[src/rtl/seg_scan_ctrl_if.sv]
// Signal bundle between the datapath (master) and the 7-segment scan controller (slave).
// load is a one-cycle capture strobe with no back-pressure: the controller takes num_flat/dp_in on every cycle it is high.
interface seg_scan_ctrl_if #(
  parameter int DIGITS = 4
);
  logic                  en;
  logic                  load;
  logic [4*DIGITS-1:0]   num_flat;
  logic [DIGITS-1:0]     dp_in;
  logic                  blank_lz;
  logic [6:0]            seg;
  logic                  dp;
  logic [DIGITS-1:0]     dig_sel;

  modport master (
    output en, load, num_flat, dp_in, blank_lz,
    input  seg, dp, dig_sel
  );

  modport slave (
    input  en, load, num_flat, dp_in, blank_lz,
    output seg, dp, dig_sel
  );
endinterface

[src/rtl/seg_scan_ctrl.sv]
// Time-multiplexed N-digit 7-segment driver: shadow capture, prescaled digit scan,
// decimal/hex decode with leading-zero blanking and per-pin polarity control.
module seg_scan_ctrl #(
  parameter int DIGITS         = 4,
  parameter int DIV            = 50000,
  parameter bit HEX_EN         = 1'b1,
  parameter bit SEG_ACTIVE_LOW = 1'b0,
  parameter bit DIG_ACTIVE_LOW = 1'b1
) (
  input  logic             clk,
  input  logic             rst,
  seg_scan_ctrl_if.slave   bus
);

  localparam int IW = (DIGITS > 1) ? $clog2(DIGITS) : 1;
  localparam int PW = $clog2(DIV);
  localparam logic [PW-1:0] PCNT_LAST = PW'(DIV - 1);
  localparam logic [IW-1:0] IDX_LAST  = IW'(DIGITS - 1);

  logic [PW-1:0]          pcnt;
  logic [IW-1:0]          idx;
  logic                   tick;
  logic [DIGITS-1:0][3:0] shadow_num;
  logic [DIGITS-1:0]      shadow_dp;
  logic [DIGITS-1:0]      zero_run;
  logic [3:0]             cur_val;
  logic                   cur_blank;
  logic [DIGITS-1:0]      sel_next;
  logic [6:0]             seg_q;
  logic                   dp_q;
  logic [DIGITS-1:0]      sel_q;

  function automatic logic [6:0] decode(input logic [3:0] v);
    logic [6:0] s;
    case (v)
      4'd0:    s = 7'b1111110;
      4'd1:    s = 7'b0110000;
      4'd2:    s = 7'b1101101;
      4'd3:    s = 7'b1111001;
      4'd4:    s = 7'b0110011;
      4'd5:    s = 7'b1011011;
      4'd6:    s = 7'b1011111;
      4'd7:    s = 7'b1110000;
      4'd8:    s = 7'b1111111;
      4'd9:    s = 7'b1111011;
      4'd10:   s = HEX_EN ? 7'b1110111 : 7'b0000001;
      4'd11:   s = HEX_EN ? 7'b0011111 : 7'b0000001;
      4'd12:   s = HEX_EN ? 7'b1001110 : 7'b0000001;
      4'd13:   s = HEX_EN ? 7'b0111101 : 7'b0000001;
      4'd14:   s = HEX_EN ? 7'b1001111 : 7'b0000001;
      default: s = HEX_EN ? 7'b1000111 : 7'b0000001;
    endcase
    return s;
  endfunction

  assign tick = (pcnt == PCNT_LAST);

  // Disabling the scan parks it at digit 0 so re-enabling always starts a fresh frame.
  always_ff @(posedge clk) begin
    if (rst || !bus.en) begin
      pcnt <= '0;
      idx  <= '0;
    end else begin
      pcnt <= tick ? '0 : pcnt + 1'b1;
      if (tick) begin
        idx <= (idx == IDX_LAST) ? '0 : idx + 1'b1;
      end
    end
  end

  always_ff @(posedge clk) begin
    if (rst) begin
      shadow_num <= '0;
      shadow_dp  <= '0;
    end else if (bus.load) begin
      shadow_num <= bus.num_flat;
      shadow_dp  <= bus.dp_in;
    end
  end

  // zero_run[i] is set when digit i and every digit above it are zero.
  always_comb begin
    zero_run = '0;
    zero_run[DIGITS-1] = (shadow_num[DIGITS-1] == 4'd0);
    for (int i = DIGITS - 2; i >= 0; i--) begin
      zero_run[i] = (shadow_num[i] == 4'd0) && zero_run[i+1];
    end
  end

  always_comb begin
    cur_val   = shadow_num[idx];
    cur_blank = bus.blank_lz && (idx != '0) && zero_run[idx];
    sel_next  = '0;
    sel_next[idx] = 1'b1;
  end

  // Registered outputs hold active-high values; polarity is applied after the flops.
  always_ff @(posedge clk) begin
    if (rst || !bus.en) begin
      seg_q <= '0;
      dp_q  <= 1'b0;
      sel_q <= '0;
    end else begin
      seg_q <= cur_blank ? 7'b0000000 : decode(cur_val);
      dp_q  <= shadow_dp[idx];
      sel_q <= sel_next;
    end
  end

  assign bus.seg     = seg_q ^ {7{SEG_ACTIVE_LOW}};
  assign bus.dp      = dp_q ^ SEG_ACTIVE_LOW;
  assign bus.dig_sel = sel_q ^ {DIGITS{DIG_ACTIVE_LOW}};

endmodule

[src/flat_wrapper.sv]
// flat-port wrapper written by rule: the top's interface ports become plain ports
module seg_scan_ctrl_flat 
#(
  parameter int DIGITS         = 4,
  parameter int DIV            = 50000,
  parameter bit HEX_EN         = 1'b1,
  parameter bit SEG_ACTIVE_LOW = 1'b0,
  parameter bit DIG_ACTIVE_LOW = 1'b1
)
  (clk, rst, bus_en, bus_load, bus_num_flat, bus_dp_in, bus_blank_lz, bus_seg, bus_dp, bus_dig_sel);
  seg_scan_ctrl_if #(.DIGITS(DIGITS)) bus_i ();
  input  logic clk;
  input  logic rst;
  input wire logic [$bits(bus_i.en)-1:0] bus_en;
  input wire logic [$bits(bus_i.load)-1:0] bus_load;
  input wire logic [$bits(bus_i.num_flat)-1:0] bus_num_flat;
  input wire logic [$bits(bus_i.dp_in)-1:0] bus_dp_in;
  input wire logic [$bits(bus_i.blank_lz)-1:0] bus_blank_lz;
  output wire logic [$bits(bus_i.seg)-1:0] bus_seg;
  output wire logic [$bits(bus_i.dp)-1:0] bus_dp;
  output wire logic [$bits(bus_i.dig_sel)-1:0] bus_dig_sel;
  assign bus_i.en = bus_en;
  assign bus_i.load = bus_load;
  assign bus_i.num_flat = bus_num_flat;
  assign bus_i.dp_in = bus_dp_in;
  assign bus_i.blank_lz = bus_blank_lz;
  assign bus_seg = bus_i.seg;
  assign bus_dp = bus_i.dp;
  assign bus_dig_sel = bus_i.dig_sel;
  seg_scan_ctrl #(.DIGITS(DIGITS), .DIV(DIV), .HEX_EN(HEX_EN), .SEG_ACTIVE_LOW(SEG_ACTIVE_LOW), .DIG_ACTIVE_LOW(DIG_ACTIVE_LOW)) u_core (.clk(clk), .rst(rst), .bus(bus_i));
endmodule
[config.mk]
export PLATFORM = ihp-sg13g2
export DESIGN_NAME = seg_scan_ctrl_flat
export DESIGN_NICKNAME = d
export VERILOG_FILES = /design/src/rtl/seg_scan_ctrl_if.sv /design/src/rtl/seg_scan_ctrl.sv /design/src/flat_wrapper.sv
export SDC_FILE = /design/constraint.sdc
export NUM_CORES = 1
export LEC_CHECK = 0
export ABC_AREA = 1
export BUFFER_PORTS_ARGS = -buffer_cell sg13g2_buf_2
export CAP_MARGIN = 30
export CORE_AREA = 17 17 110 136
export CTS_CLUSTER_SIZE = 6
export DETAILED_ROUTE_END_ITERATION = 6
export DIE_AREA = 0 0 127 153
export HOLD_SLACK_MARGIN = 0.12
export PLACE_DENSITY_LB_ADDON = 0.05
export SLEW_MARGIN = 20
export SYNTH_ARGS = -nofsm -noshare
export SYNTH_HDL_FRONTEND = slang
export SYNTH_SLANG_ARGS = --single-unit
export TNS_END_PERCENT = 20
[constraint.sdc]
create_clock -name clk -period 3.61 [get_ports clk]
set_clock_uncertainty 0.2 [all_clocks]
set_input_delay 0.5415 -clock clk [delete_from_list [all_inputs] [get_ports clk]]
set_output_delay 0.5415 -clock clk [all_outputs]
set_load 0.05 [all_outputs]
Yosys cells after proc, flatten, opt, wreduce, memory -nomap -nowiden:

Memories as Yosys holds them, arrays and structs flattened. A register that Yosys moved wholly into a read port is not among the register bits.
Cells that the tools add are included.

* register bits: 43
* memory bits (read-only): 112
* logic and storage cells: 41
* memories: 1

* $add $sub $neg: 2
* magnitude comparators: 2
* eq/ne operators: 2
* mux-type cells: 9
* bitwise operators: 1
* reduce and logical (&&, ||, !) cells: 15

Memory list
* (no name shown): words 16, bits a word 7, rd ports 1, clocked after Yosys merged registers in 1, wr ports 0, RTL line seg_scan_ctrl.sv:35 `case (v)`

Operators by type and width (number)
* 16-bit by 1-bit adder with 16-bit output, second input constant: 1
* 16-bit equality test, second input constant: 1
* 4-bit zero test: 4
* 4-bit binary-select mux with 2-bit select: 1
* 1-bit logical AND: 6
* 1-bit binary-select mux with 2-bit select: 2
* 4-bit 2-to-1 mux: 1
* 4-bit inverter: 1
* 2-bit OR reduction: 2
* 2-bit by 3-bit < comparator with 1-bit output, second input constant: 1
* 1-bit 2-to-1 mux: 3
* 2-bit by 1-bit adder with 2-bit output, second input constant: 1
* 1-bit demux with 2-bit select: 1
* 2-bit equality test, second input constant: 1
* 2-bit by 1-bit greater-or-equal comparator with 1-bit output, second input constant: 1
* 2-bit 2-to-1 mux: 1
* 2-bit nonzero test: 1
* 1-bit zero test: 1
* 1-bit logical OR: 1

Logic depth before layout (Yosys ltp):

Gate-level depths: netlist (run 1).

* depth after elaboration: 8
* depth in mapped cells: 12

Worst setup path after synthesis (run 1):

Ideal clock, no wire load.

* kind: register to register
* from: register u_core.pcnt[2]
* to: register u_core.pcnt[15]
* library setup time: 0.119 ns
* data arrival time: 1.185 ns
* data required time: 3.291 ns
* slack: 2.107 ns
* cell stages (with the launch flop): 10
* buffers on the path: 0
* period minus slack after synthesis: 1.503 ns
* cell sequence: dfrbpq_1 inv_8 nor3_2 nand4_1 nor3_2 nand3_1 nor3_2 nand2_2 nand2b_2 nor2b_2

* longest elaborated chain between the ends: 2
* elaborated cells between the ends (all ways): 3
* classes of those cells: add/sub: 1; eq/ne: 1; reduce/logical: 1

RTL lines
* from (decl): RTL line seg_scan_ctrl.sv:20 `logic [PW-1:0] pcnt;`
* from (signal assigned): RTL line seg_scan_ctrl.sv:64 `pcnt <= tick ? '0 : pcnt + 1'b1;`
* parallel branches: the longest is 2 deep, another holds 16-bit by 1-bit adder with 16-bit output

Several ways; the timed one is not identified.
A chain may end at the register's enable or synchronous reset.

Worst setup path in the final report (run 1):

* from: register u_core.idx[0]
* to: register u_core.seg_q[5] (netlist: u_core.bus.seg[5])

* longest elaborated chain between the ends: 4
* elaborated cells between the ends (all ways): 8
* classes of those cells: mux: 4; reduce/logical: 4

RTL lines
* from (decl): RTL line seg_scan_ctrl.sv:21 `logic [IW-1:0] idx;`
* from (signal assigned): RTL line seg_scan_ctrl.sv:66 `idx <= (idx == IDX_LAST) ? '0 : idx + 1'b1;`
* 1-bit binary-select mux with 2-bit select / 2-bit nonzero test (equally long branches): RTL line seg_scan_ctrl.sv:92 `cur_blank = bus.blank_lz && (idx != '0) && zero_run[idx];`
* 1-bit 2-to-1 mux (not written as such) / 1-bit logical AND (equally long branches): RTL line seg_scan_ctrl.sv:92
* 1-bit logical AND: RTL line seg_scan_ctrl.sv:92
* 2-bit OR reduction (no source line)
* to (decl): RTL line seg_scan_ctrl.sv:29 `logic [6:0] seg_q;`

Parallel ways exist; a longest one is shown, timed or not. The select of a mux whose other input is x is not followed.

==> metrics, run 1 <==
Die Y=about 150 µm; final hold vios=0; Metal2 wire length=3880 µm; first-pass GRT wire length=11800 µm; share of cells above drive strength 1=13.8%; Pre-antenna DRT Iters=4; DIE AREA=between 15000 and 20000 µm²; setup slack after layout=about 1900 ps; Least-Margin Pin Slew=approximately 360 ps; synthesized instance count=about 280; Pwr Density=approximately 200 nW/µm²; clock sinks=50; Worst setup SP type=register; setup bufs post-CTS=0; max-fanout violation count=0; H-tree depth=3; die width=roughly 130 µm; Clk Latency, worst-skew pair=around 240 ps; core footprint=~11000 µm²; DR iter-0 viols=about 100; drt total wl=between 6000 and 7000 µm; gpl congestion=0.485; routed wire length on Metal4=between 100 and 150 µm; most frequent cells in the layout=inv_1, dfrbpq_1, tiehi; sequential share of the synthesized area=57.3%; post-synthesis area per instance=between 15 and 20 µm²; synth warn=1; CTS tree=built; Inst Count DP=~360; Remaining Overflow, GRT=0; fin cells=between 300 and 400; CTS Buf Count=9; total negative slack=0 ps; design area=5220 µm²; routed wl Metal3=about 3000 µm; post-route ant nets=0; kind of critical path=register to register; fin. max-slew vios=0; Crit Path Max Fanout=6; Metal4 Track Usage GR=0%; Final Setup Violations=0; max-capacitance violation count=0; arrival time at the worst endpoint=1630 ps; post-route clock period utilization=roughly 47%; worst hold path type=register to register; outcome=finished clean; vias in the first global route=between 2000 and 2500; Metal3 Usage GRT=a little over 8%; Ports=37; unique cell type count in the Yosys netlist=23; Tmin final=~1700 ps; RSZ-0062 raised after global routing=no; Synth Cell Area=between 4000 and 5000 µm²; Longest Clk Path Bufs=2; commonest non-fill, non-tap cell in the layout=inv_1; drt drc=0; Initial Util=just over 40%; Row Count=30; Rel. slew slack=approximately 86%; Area Overhead vs Synth=22.0%; Worst IR Drop VDD=around 0.0017 V; grt peak-use layer=Metal2; Metal2 Use GR=around 14%; placed instance area=4980 µm²; Tap Cells=0; antenna fix cells=0; FMAX=586 MHz; CP Capture Type=register; Synth Register Bits=50; root buf cell=buf_4; Critical Path RT=3530 ps; mean number of vias per cell=roughly 5; GRT Util Overall=5.36%; post-CTS sizing=0; PortBufs=36; largest net degree at the start of global routing=9; post-detail-place hpwl=~5500 µm; Most used DFF post-synth=dfrbpq_1; initial antenna violation count=0; leak pwr=about 340 nW; nets=404; pre-CTS setup slack=1900 ps; Post-CTS Hold Buffers=5; Vias=1928; routed wire length per instance=~18 µm; clock-pin slew on the worst setup and hold paths=approximately 50 ps
==> worst max-delay path, cell delays in order (launching register included) <==
cell and delay [ps]:
dfrbpq_1 220, nand2_1 90, inv_1 120, nand2_1 60, o21ai_1 50, a221oi_1 250, inv_1 130, nand2_1 100
nand2_1 80, inv_1 80, nand2b_1 90, o21ai_1 100, nor2_1 40
==> final cells by class <==
class	instances	area [µm²]
Clock buffer	9	131
Clock inverter	6	32.7
Fill cell	663	5290
Inverter	50	285
Multi-Input combinational cell	167	1480
Sequential cell	50	2450
Tie cell	50	363
Timing Repair Buffer	51	481
==> Yosys cell counts, drive strengths merged (4+ instances only) <==
library cell	number	share of area [%]
inv	50	6.7
o21ai	34	7.2
nor2b	4	0.93
buf	8	1.4
a21oi	33	7.0
nor3	25	5.8
dfrbpq	50	57
nor2	30	5.1
nand2	24	4.2
nand3	5	1.1
==> layer usage <==
metal   part of all wire [%]  vias to the layer above
Metal5                     0                        -
Metal4                   1.6                        0
Metal3                    43                       18
Metal2                    56                      810
Metal1                     -                     1100
==> per-stage QoR <==
stage / utilization [%] / hold slack [ps] / power (W)
3_3_place_gp: 47.4 / 70.6 / 0.000856
2_1_floorplan: - / 59.0 / 0.000832
3_5_place_dp: 47.4 / 75.5 / 0.000857
4_1_cts: 49.7 / 120 / 0.00108
6_report: 49.7 / 117 / 0.00107
5_1_grt: 49.7 / 142 / 0.00111
==> where the power goes <==
part | total, W | switching (W) | internal (W)
Sequential | 0.000776 | 0.00000545 | 0.000770
Clock | 0.000218 | 0.000121 | 0.0000969
Combinational | 0.0000746 | 0.0000485 | 0.0000261
Total | 0.00107 | 0.000175 | 0.000893
==> flip-flops by register name (all words and copies together) (netlist names) <==
signal,cells
u_core.bus.dp,1
u_core.bus.seg,7
u_core.idx,2
u_core.pcnt,16
u_core.sel_q,4
u_core.shadow_dp,4
u_core.shadow_num,16
==> cell families (layout without fill, tap and decap cells) <==
group                  after synthesis  count (layout)  share of synthesized area (%)
AND/OR/NAND/NOR                     95              95                           18.9
AO/OA/AOI/OAI                       72              72                           15.7
buffers and inverters               58             116                           8.02
flip-flops                          50              50                           57.3
other                                1              50                          0.170
==> path summary, 6_finish.rpt <==
check / startpoint / end / slack [ps] / cells past startpoint
setup / recovery: u_core.idx[0] / u_core.bus.seg[5] / 1900 / 12
hold / removal: u_core.shadow_num[8] / u_core.shadow_num[8] / 120 / 2
setup reg to reg: u_core.idx[0] / u_core.bus.seg[5] / 1900 / 12
hold reg to reg: u_core.shadow_num[8] / u_core.shadow_num[8] / 120 / 2
Note: power is estimated with default switching activity, not from simulation.
==> run 2, diff against run 1 <==
==> constraint.sdc (replaced) <==
create_clock -name clk -period 1.7 [get_ports clk]
set_clock_uncertainty 0.2 [all_clocks]
set_input_delay 0.255 -clock clk [delete_from_list [all_inputs] [get_ports clk]]
set_output_delay 0.255 -clock clk [all_outputs]
set_load 0.05 [all_outputs]
==> run 2 against run 1 <==
Total power up 120%. Wire length up 1.3%. First-iteration DRC count down 31%. Combinational power increased to 2.6 times the previous value.
==> metrics, run 2 (synthesis gave the netlist of run 1 again) <==
outcome=finished clean; reg2reg path depth=9; Metal3 Usage GRT=about 8%; largest net degree at the start of global routing=9; Worst IR Drop VDD=about 0.0049 V; die width=between 100 and 150 µm; r2r startpoint=u_core.pcnt[2]; final hold vios=0; routed wire length on Metal4=approximately 34 µm; Critical Path RT=around 1600 ps; Metal2 Use GR=14.0%; mean number of vias per cell=between 4 and 5; Pwr Density=between 400 and 500 nW/µm²; worst-path cell chain=dlygate4sd3_1 -> buf_2 -> inv_1 -> buf_1 -> o21ai_1 -> a21oi_1 -> dlygate4sd3_1; core footprint=approximately 11000 µm²; share of cells above drive strength 1=about an eighth; Worst setup SP type=input pin; CTS tree=built; fin cells=between 400 and 500; post-CTS sizing=0; post-route clock period utilization=about 94%; Longest Clk Path Bufs=2; Worst R2R End=u_core.pcnt[15]; DR iter-0 viols=between 70 and 80; CP Capture Type=register; Tap Cells=0; Clk Latency, worst-skew pair=roughly 240 ps; Pre-antenna DRT Iters=4; Tmin final=around 1600 ps; RSZ-0062 raised after global routing=yes; Rel. slew slack=90.5%; fin. max-slew vios=0; clock sinks=50; antenna fix cells=0; Row Count=30; total negative slack=0 ps; PortBufs=36; max-capacitance violation count=0; leak pwr=between 300 and 400 nW; clock-pin slew on the worst setup and hold paths=approximately 50 ps; Hold Crit Depth=2; most frequent cells in the layout=inv_1, dfrbpq_1, tiehi; nets=roughly 440; arrival time at the worst endpoint=1520 ps; DIE AREA=19400 µm²; FILL cells=around 630; Initial Util=between 40 and 50%; initial antenna violation count=0; Least-Margin Pin Slew=238 ps; kind of critical path=input pin to register; Hold Startpoint=u_core.pcnt[9]; root buf cell=buf_4; routed wl Metal3=2920 µm; Metal4 Track Usage GR=0%; first-pass GRT wire length=approximately 12000 µm; Inst Count DP=369; H-tree depth=3; gpl congestion=between 0.4 and 0.5; post-route ant nets=0; vias in the first global route=between 2000 and 2500; post-detail-place hpwl=5460 µm; CTS Buf Count=9; CP max stage cell=dlygate4sd3_1; Final Setup Violations=0; Endpoint, Worst Hold=u_core.pcnt[9]; grt peak-use layer=Metal2; drt drc=0; GRT Util Overall=between 5 and 6%; commonest non-fill, non-tap cell in the layout=inv_1; drt total wl=7080 µm; R2R setup slack=about 140 ps; Remaining Overflow, GRT=0; Vias=2001; CP dominant cell by count=dlygate4sd3_1; Crit Path Max Fanout=7; worst hold path type=register to register; max-fanout violation count=0; Ports=37; Metal2 wire length=4130 µm; Area Overhead vs Synth=31.8%; FMAX=around 630 MHz; Die Y=~150 µm; CP max stage delay=370 ps; routed wire length per instance=about 17 µm
[run 2: area by class of cell]
| type | instances | area, µm² | area share, % |
|---|---|---|---|
| Sequential cell | 50 | 2450 | 43.4 |
| Multi-Input combinational cell | 167 | 1480 | 26.2 |
| Timing Repair Buffer | 82 | 900 | 16.0 |
| Tie cell | 50 | 363 | 6.44 |
| Inverter | 50 | 285 | 5.05 |
| Clock buffer | 9 | 131 | 2.32 |
| Clock inverter | 6 | 32.7 | 0.579 |
[run 2: report_power, final]
part / total [W] / switching [W] / internal, W
registers: 0.00165 / 0.0000122 / 0.00164
logic: 0.000193 / 0.000107 / 0.0000853
clock network: 0.000464 / 0.000258 / 0.000206
total: 0.00230 / 0.000378 / 0.00193
[run 2: how the worst max path moves through the flow]
stage / end / depth (start not counted) / slack [ps] / start
after floorplan: u_core.pcnt[15] / 9 / 200 / u_core.pcnt[2]
after CTS: u_core.shadow_num[3] / 7 / 120 / bus_load
after detailed placement: u_core.bus.seg[5] / 10 / 150 / u_core.idx[1]
final: u_core.shadow_num[3] / 7 / 100 / bus_load
after global routing: u_core.pcnt[15] / 9 / -20 / u_core.pcnt[0]
after global placement: u_core.pcnt[15] / 9 / 190 / u_core.pcnt[2]
[run 2: per-stage QoR]
stage               total power (W)  hold WS (ps)  setup WS (ps)  area (µm²)  util [%]
global route                0.00239           139          -18.8        5640      53.7
floorplan                   0.00177          59.0            197        4630         -
global placement            0.00182          73.9            187        5020      47.8
CTS                         0.00232           120            121        5610      53.4
detailed placement          0.00182          74.1            151        5020      47.8
finish                      0.00230           115            101        5640      53.7
[run 2: routing by layer]
metal	part of all wire (%)	vias up
Metal5	0	-
Metal4	0.48	0
Metal3	41	7
Metal2	58	828
Metal1	-	1166
[run 2: timing repair]
| item | CTS | global route |
|---|---|---|
| setup endpoints to repair | 0 | 6 |
| hold buffers | 26 | 0 |
| hold endpoints to repair | 23 | 0 |
| setup buffers | 0 | 4 |
[run 2: worst max-delay path, delay by kind of cell]
family,cells,cell delay (ps)
AO/OA/AOI/OAI,2,140
buffers and inverters,5,1120
==> run 3, diff against run 2 <==
--- a/config.mk
+++ b/config.mk
@@ -7,13 +7,13 @@
 export LEC_CHECK = 0
 export ABC_AREA = 1
 export BUFFER_PORTS_ARGS = -buffer_cell sg13g2_buf_2
-export CAP_MARGIN = 30
 export CORE_AREA = 17 17 110 136
 export CTS_CLUSTER_SIZE = 6
 export DETAILED_ROUTE_END_ITERATION = 6
 export DIE_AREA = 0 0 127 153
 export HOLD_SLACK_MARGIN = 0.12
 export PLACE_DENSITY_LB_ADDON = 0.05
+export RECOVER_POWER = 25
 export SLEW_MARGIN = 20
 export SYNTH_ARGS = -nofsm -noshare
 export SYNTH_HDL_FRONTEND = slang
==> run 3 against run 2 <==
Non-clock buffer count unchanged. First-iteration DRC count is 30% higher. Maximum frequency is 1.4% lower. Die area is the same. Wire length fell by 0.25%. Utilization is 0.22 points lower. Setup slack worse by 22 ps. Combinational power hardly changed. Sequential cell count is the same. Hold slack hardly changed. Sequential share of layout area up 0.18 points. Critical path depth unchanged. Largest power group unchanged.
==> metrics, run 3 (synthesis gave the netlist of run 1 again) <==
DR iter-0 viols=92; Inst Count DP=369; post-detail-place hpwl=approximately 5500 µm; largest net degree at the start of global routing=9; fin cells=414; Worst IR Drop VDD=0.00268 V; Die Y=about 150 µm; Pre-antenna DRT Iters=4; kind of critical path=input pin to register; Ports=37; PortBufs=36; fin. max-slew vios=0; core footprint=10500 µm²; worst-path cell chain=dlygate4sd3_1 -> buf_1 -> inv_1 -> buf_1 -> o21ai_1 -> a21oi_1 -> dlygate4sd3_1; CTS tree=built; Crit path max-delay family=buffers and inverters; Final Setup Violations=0; initial antenna violation count=0; RSZ-0062 raised after global routing=yes; total power=approximately 0.0023 W; worst path bufs/invs=5; post-route clock period utilization=a little over nine tenths; arrival time at the worst endpoint=approximately 1500 ps; CP max stage cell=dlygate4sd3_1; root buf cell=buf_4; setup slack after layout=79.5 ps; Tap Cells=0; Least-Margin Pin Slew=about 240 ps; hold_ws=approximately 120 ps; Longest Clk Path Bufs=2; leak pwr=between 300 and 400 nW; H-tree depth=3; DIE AREA=~20000 µm²; gpl congestion=~0.49; drt total wl=roughly 7000 µm; FMAX=617 MHz; Area Overhead vs Synth=31.3%; max-capacitance violation count=0; Clk Latency, worst-skew pair=240 ps; nets=between 400 and 500; clock sinks=50; worst hold path type=register to register; pre-CTS setup slack=around 150 ps; max-fanout violation count=0; antenna fix cells=0; Final Util=about 53%; GRT Util Overall=5.34%; first-pass GRT wire length=about 12000 µm; mean number of vias per cell=about 4.8; commonest non-fill, non-tap cell in the layout=inv_1; CTS Buf Count=9; CP max stage delay=around 370 ps; Critical Path RT=roughly 1600 ps; die width=~130 µm; Remaining Overflow, GRT=0; routed wire length per instance=roughly 17 µm; post-route ant nets=0; Crit Path Max Fanout=7; Vias=~2000; most frequent cells in the layout=inv_1, dfrbpq_1, tiehi; clock-pin slew on the worst setup and hold paths=approximately 50 ps; share of cells above drive strength 1=around a tenth; CP Capture Type=register; Initial Util=40.7%; Worst setup SP type=input pin; Rel. slew slack=90.5%; vias in the first global route=between 2000 and 2500; Row Count=30; final hold vios=0; outcome=finished clean; drt drc=0; Pwr Density=a little over 400 nW/µm²; Tmin final=~1600 ps; post-CTS sizing=0
run 3: cell count changes in the layout (fill, tap and decap cells not counted):
| cell | before | now |
|---|---|---|
| buf_2 | 38 | 25 |
| buf_1 | 18 | 31 |
run 3: worst paths after layout:
kind	start	end	slack [ps]	depth (start not counted)
worst min-delay path	u_core.pcnt[9]	u_core.pcnt[9]	120	2
worst max register to register	u_core.pcnt[2]	u_core.pcnt[15]	140	9
worst min register to register	u_core.pcnt[9]	u_core.pcnt[9]	120	2
worst max-delay path	bus_load	u_core.shadow_num[3]	80	7
run 3: power breakdown:
part / switching, W / internal [W]
Clock: 0.000258 / 0.000206
Combinational: 0.000107 / 0.0000823
Sequential: 0.0000119 / 0.00164
run 3: through the flow:
| step | cell area [µm²] | TNS (ps) |
|---|---|---|
| after detailed placement | 5020 | 0 |
| after CTS | 5610 | 0 |
| final | 5620 | 0 |
| after global routing | 5620 | -18.8 |
| after floorplan | 4630 | 0 |
| after global placement | 5020 | 0 |
run 3: worst min-delay path, stage by stage (launching register included):
cell,delay (ps)
dfrbpq_1,190
nor2_1,60
nor3_1,40
run 3: cell type report:
| cell class | instances | area, µm² |
|---|---|---|
| repair buffers | 82 | 876 |
| fillers | 639 | 4890 |
| flip-flops and latches | 50 | 2450 |
| clock inverters | 6 | 32.7 |
| tie cells | 50 | 363 |
| multi-input cells | 167 | 1480 |
| inverters | 50 | 285 |
| clock buffers | 9 | 131 |
run 3: repair_timing:
action | 4_1_cts | 5_1_grt
endpoints found under the setup margin | 0 | 6
endpoints found under the hold margin | 23 | 0
setup buffers | 0 | 4
hold buffers | 26 | 0
run 3: per-layer routing:
layer   wire length, µm  global-route usage [%]
Metal3             2900                    8.01
Metal4               39                       0
Metal2             4120                    14.0
Metal5                0                       0
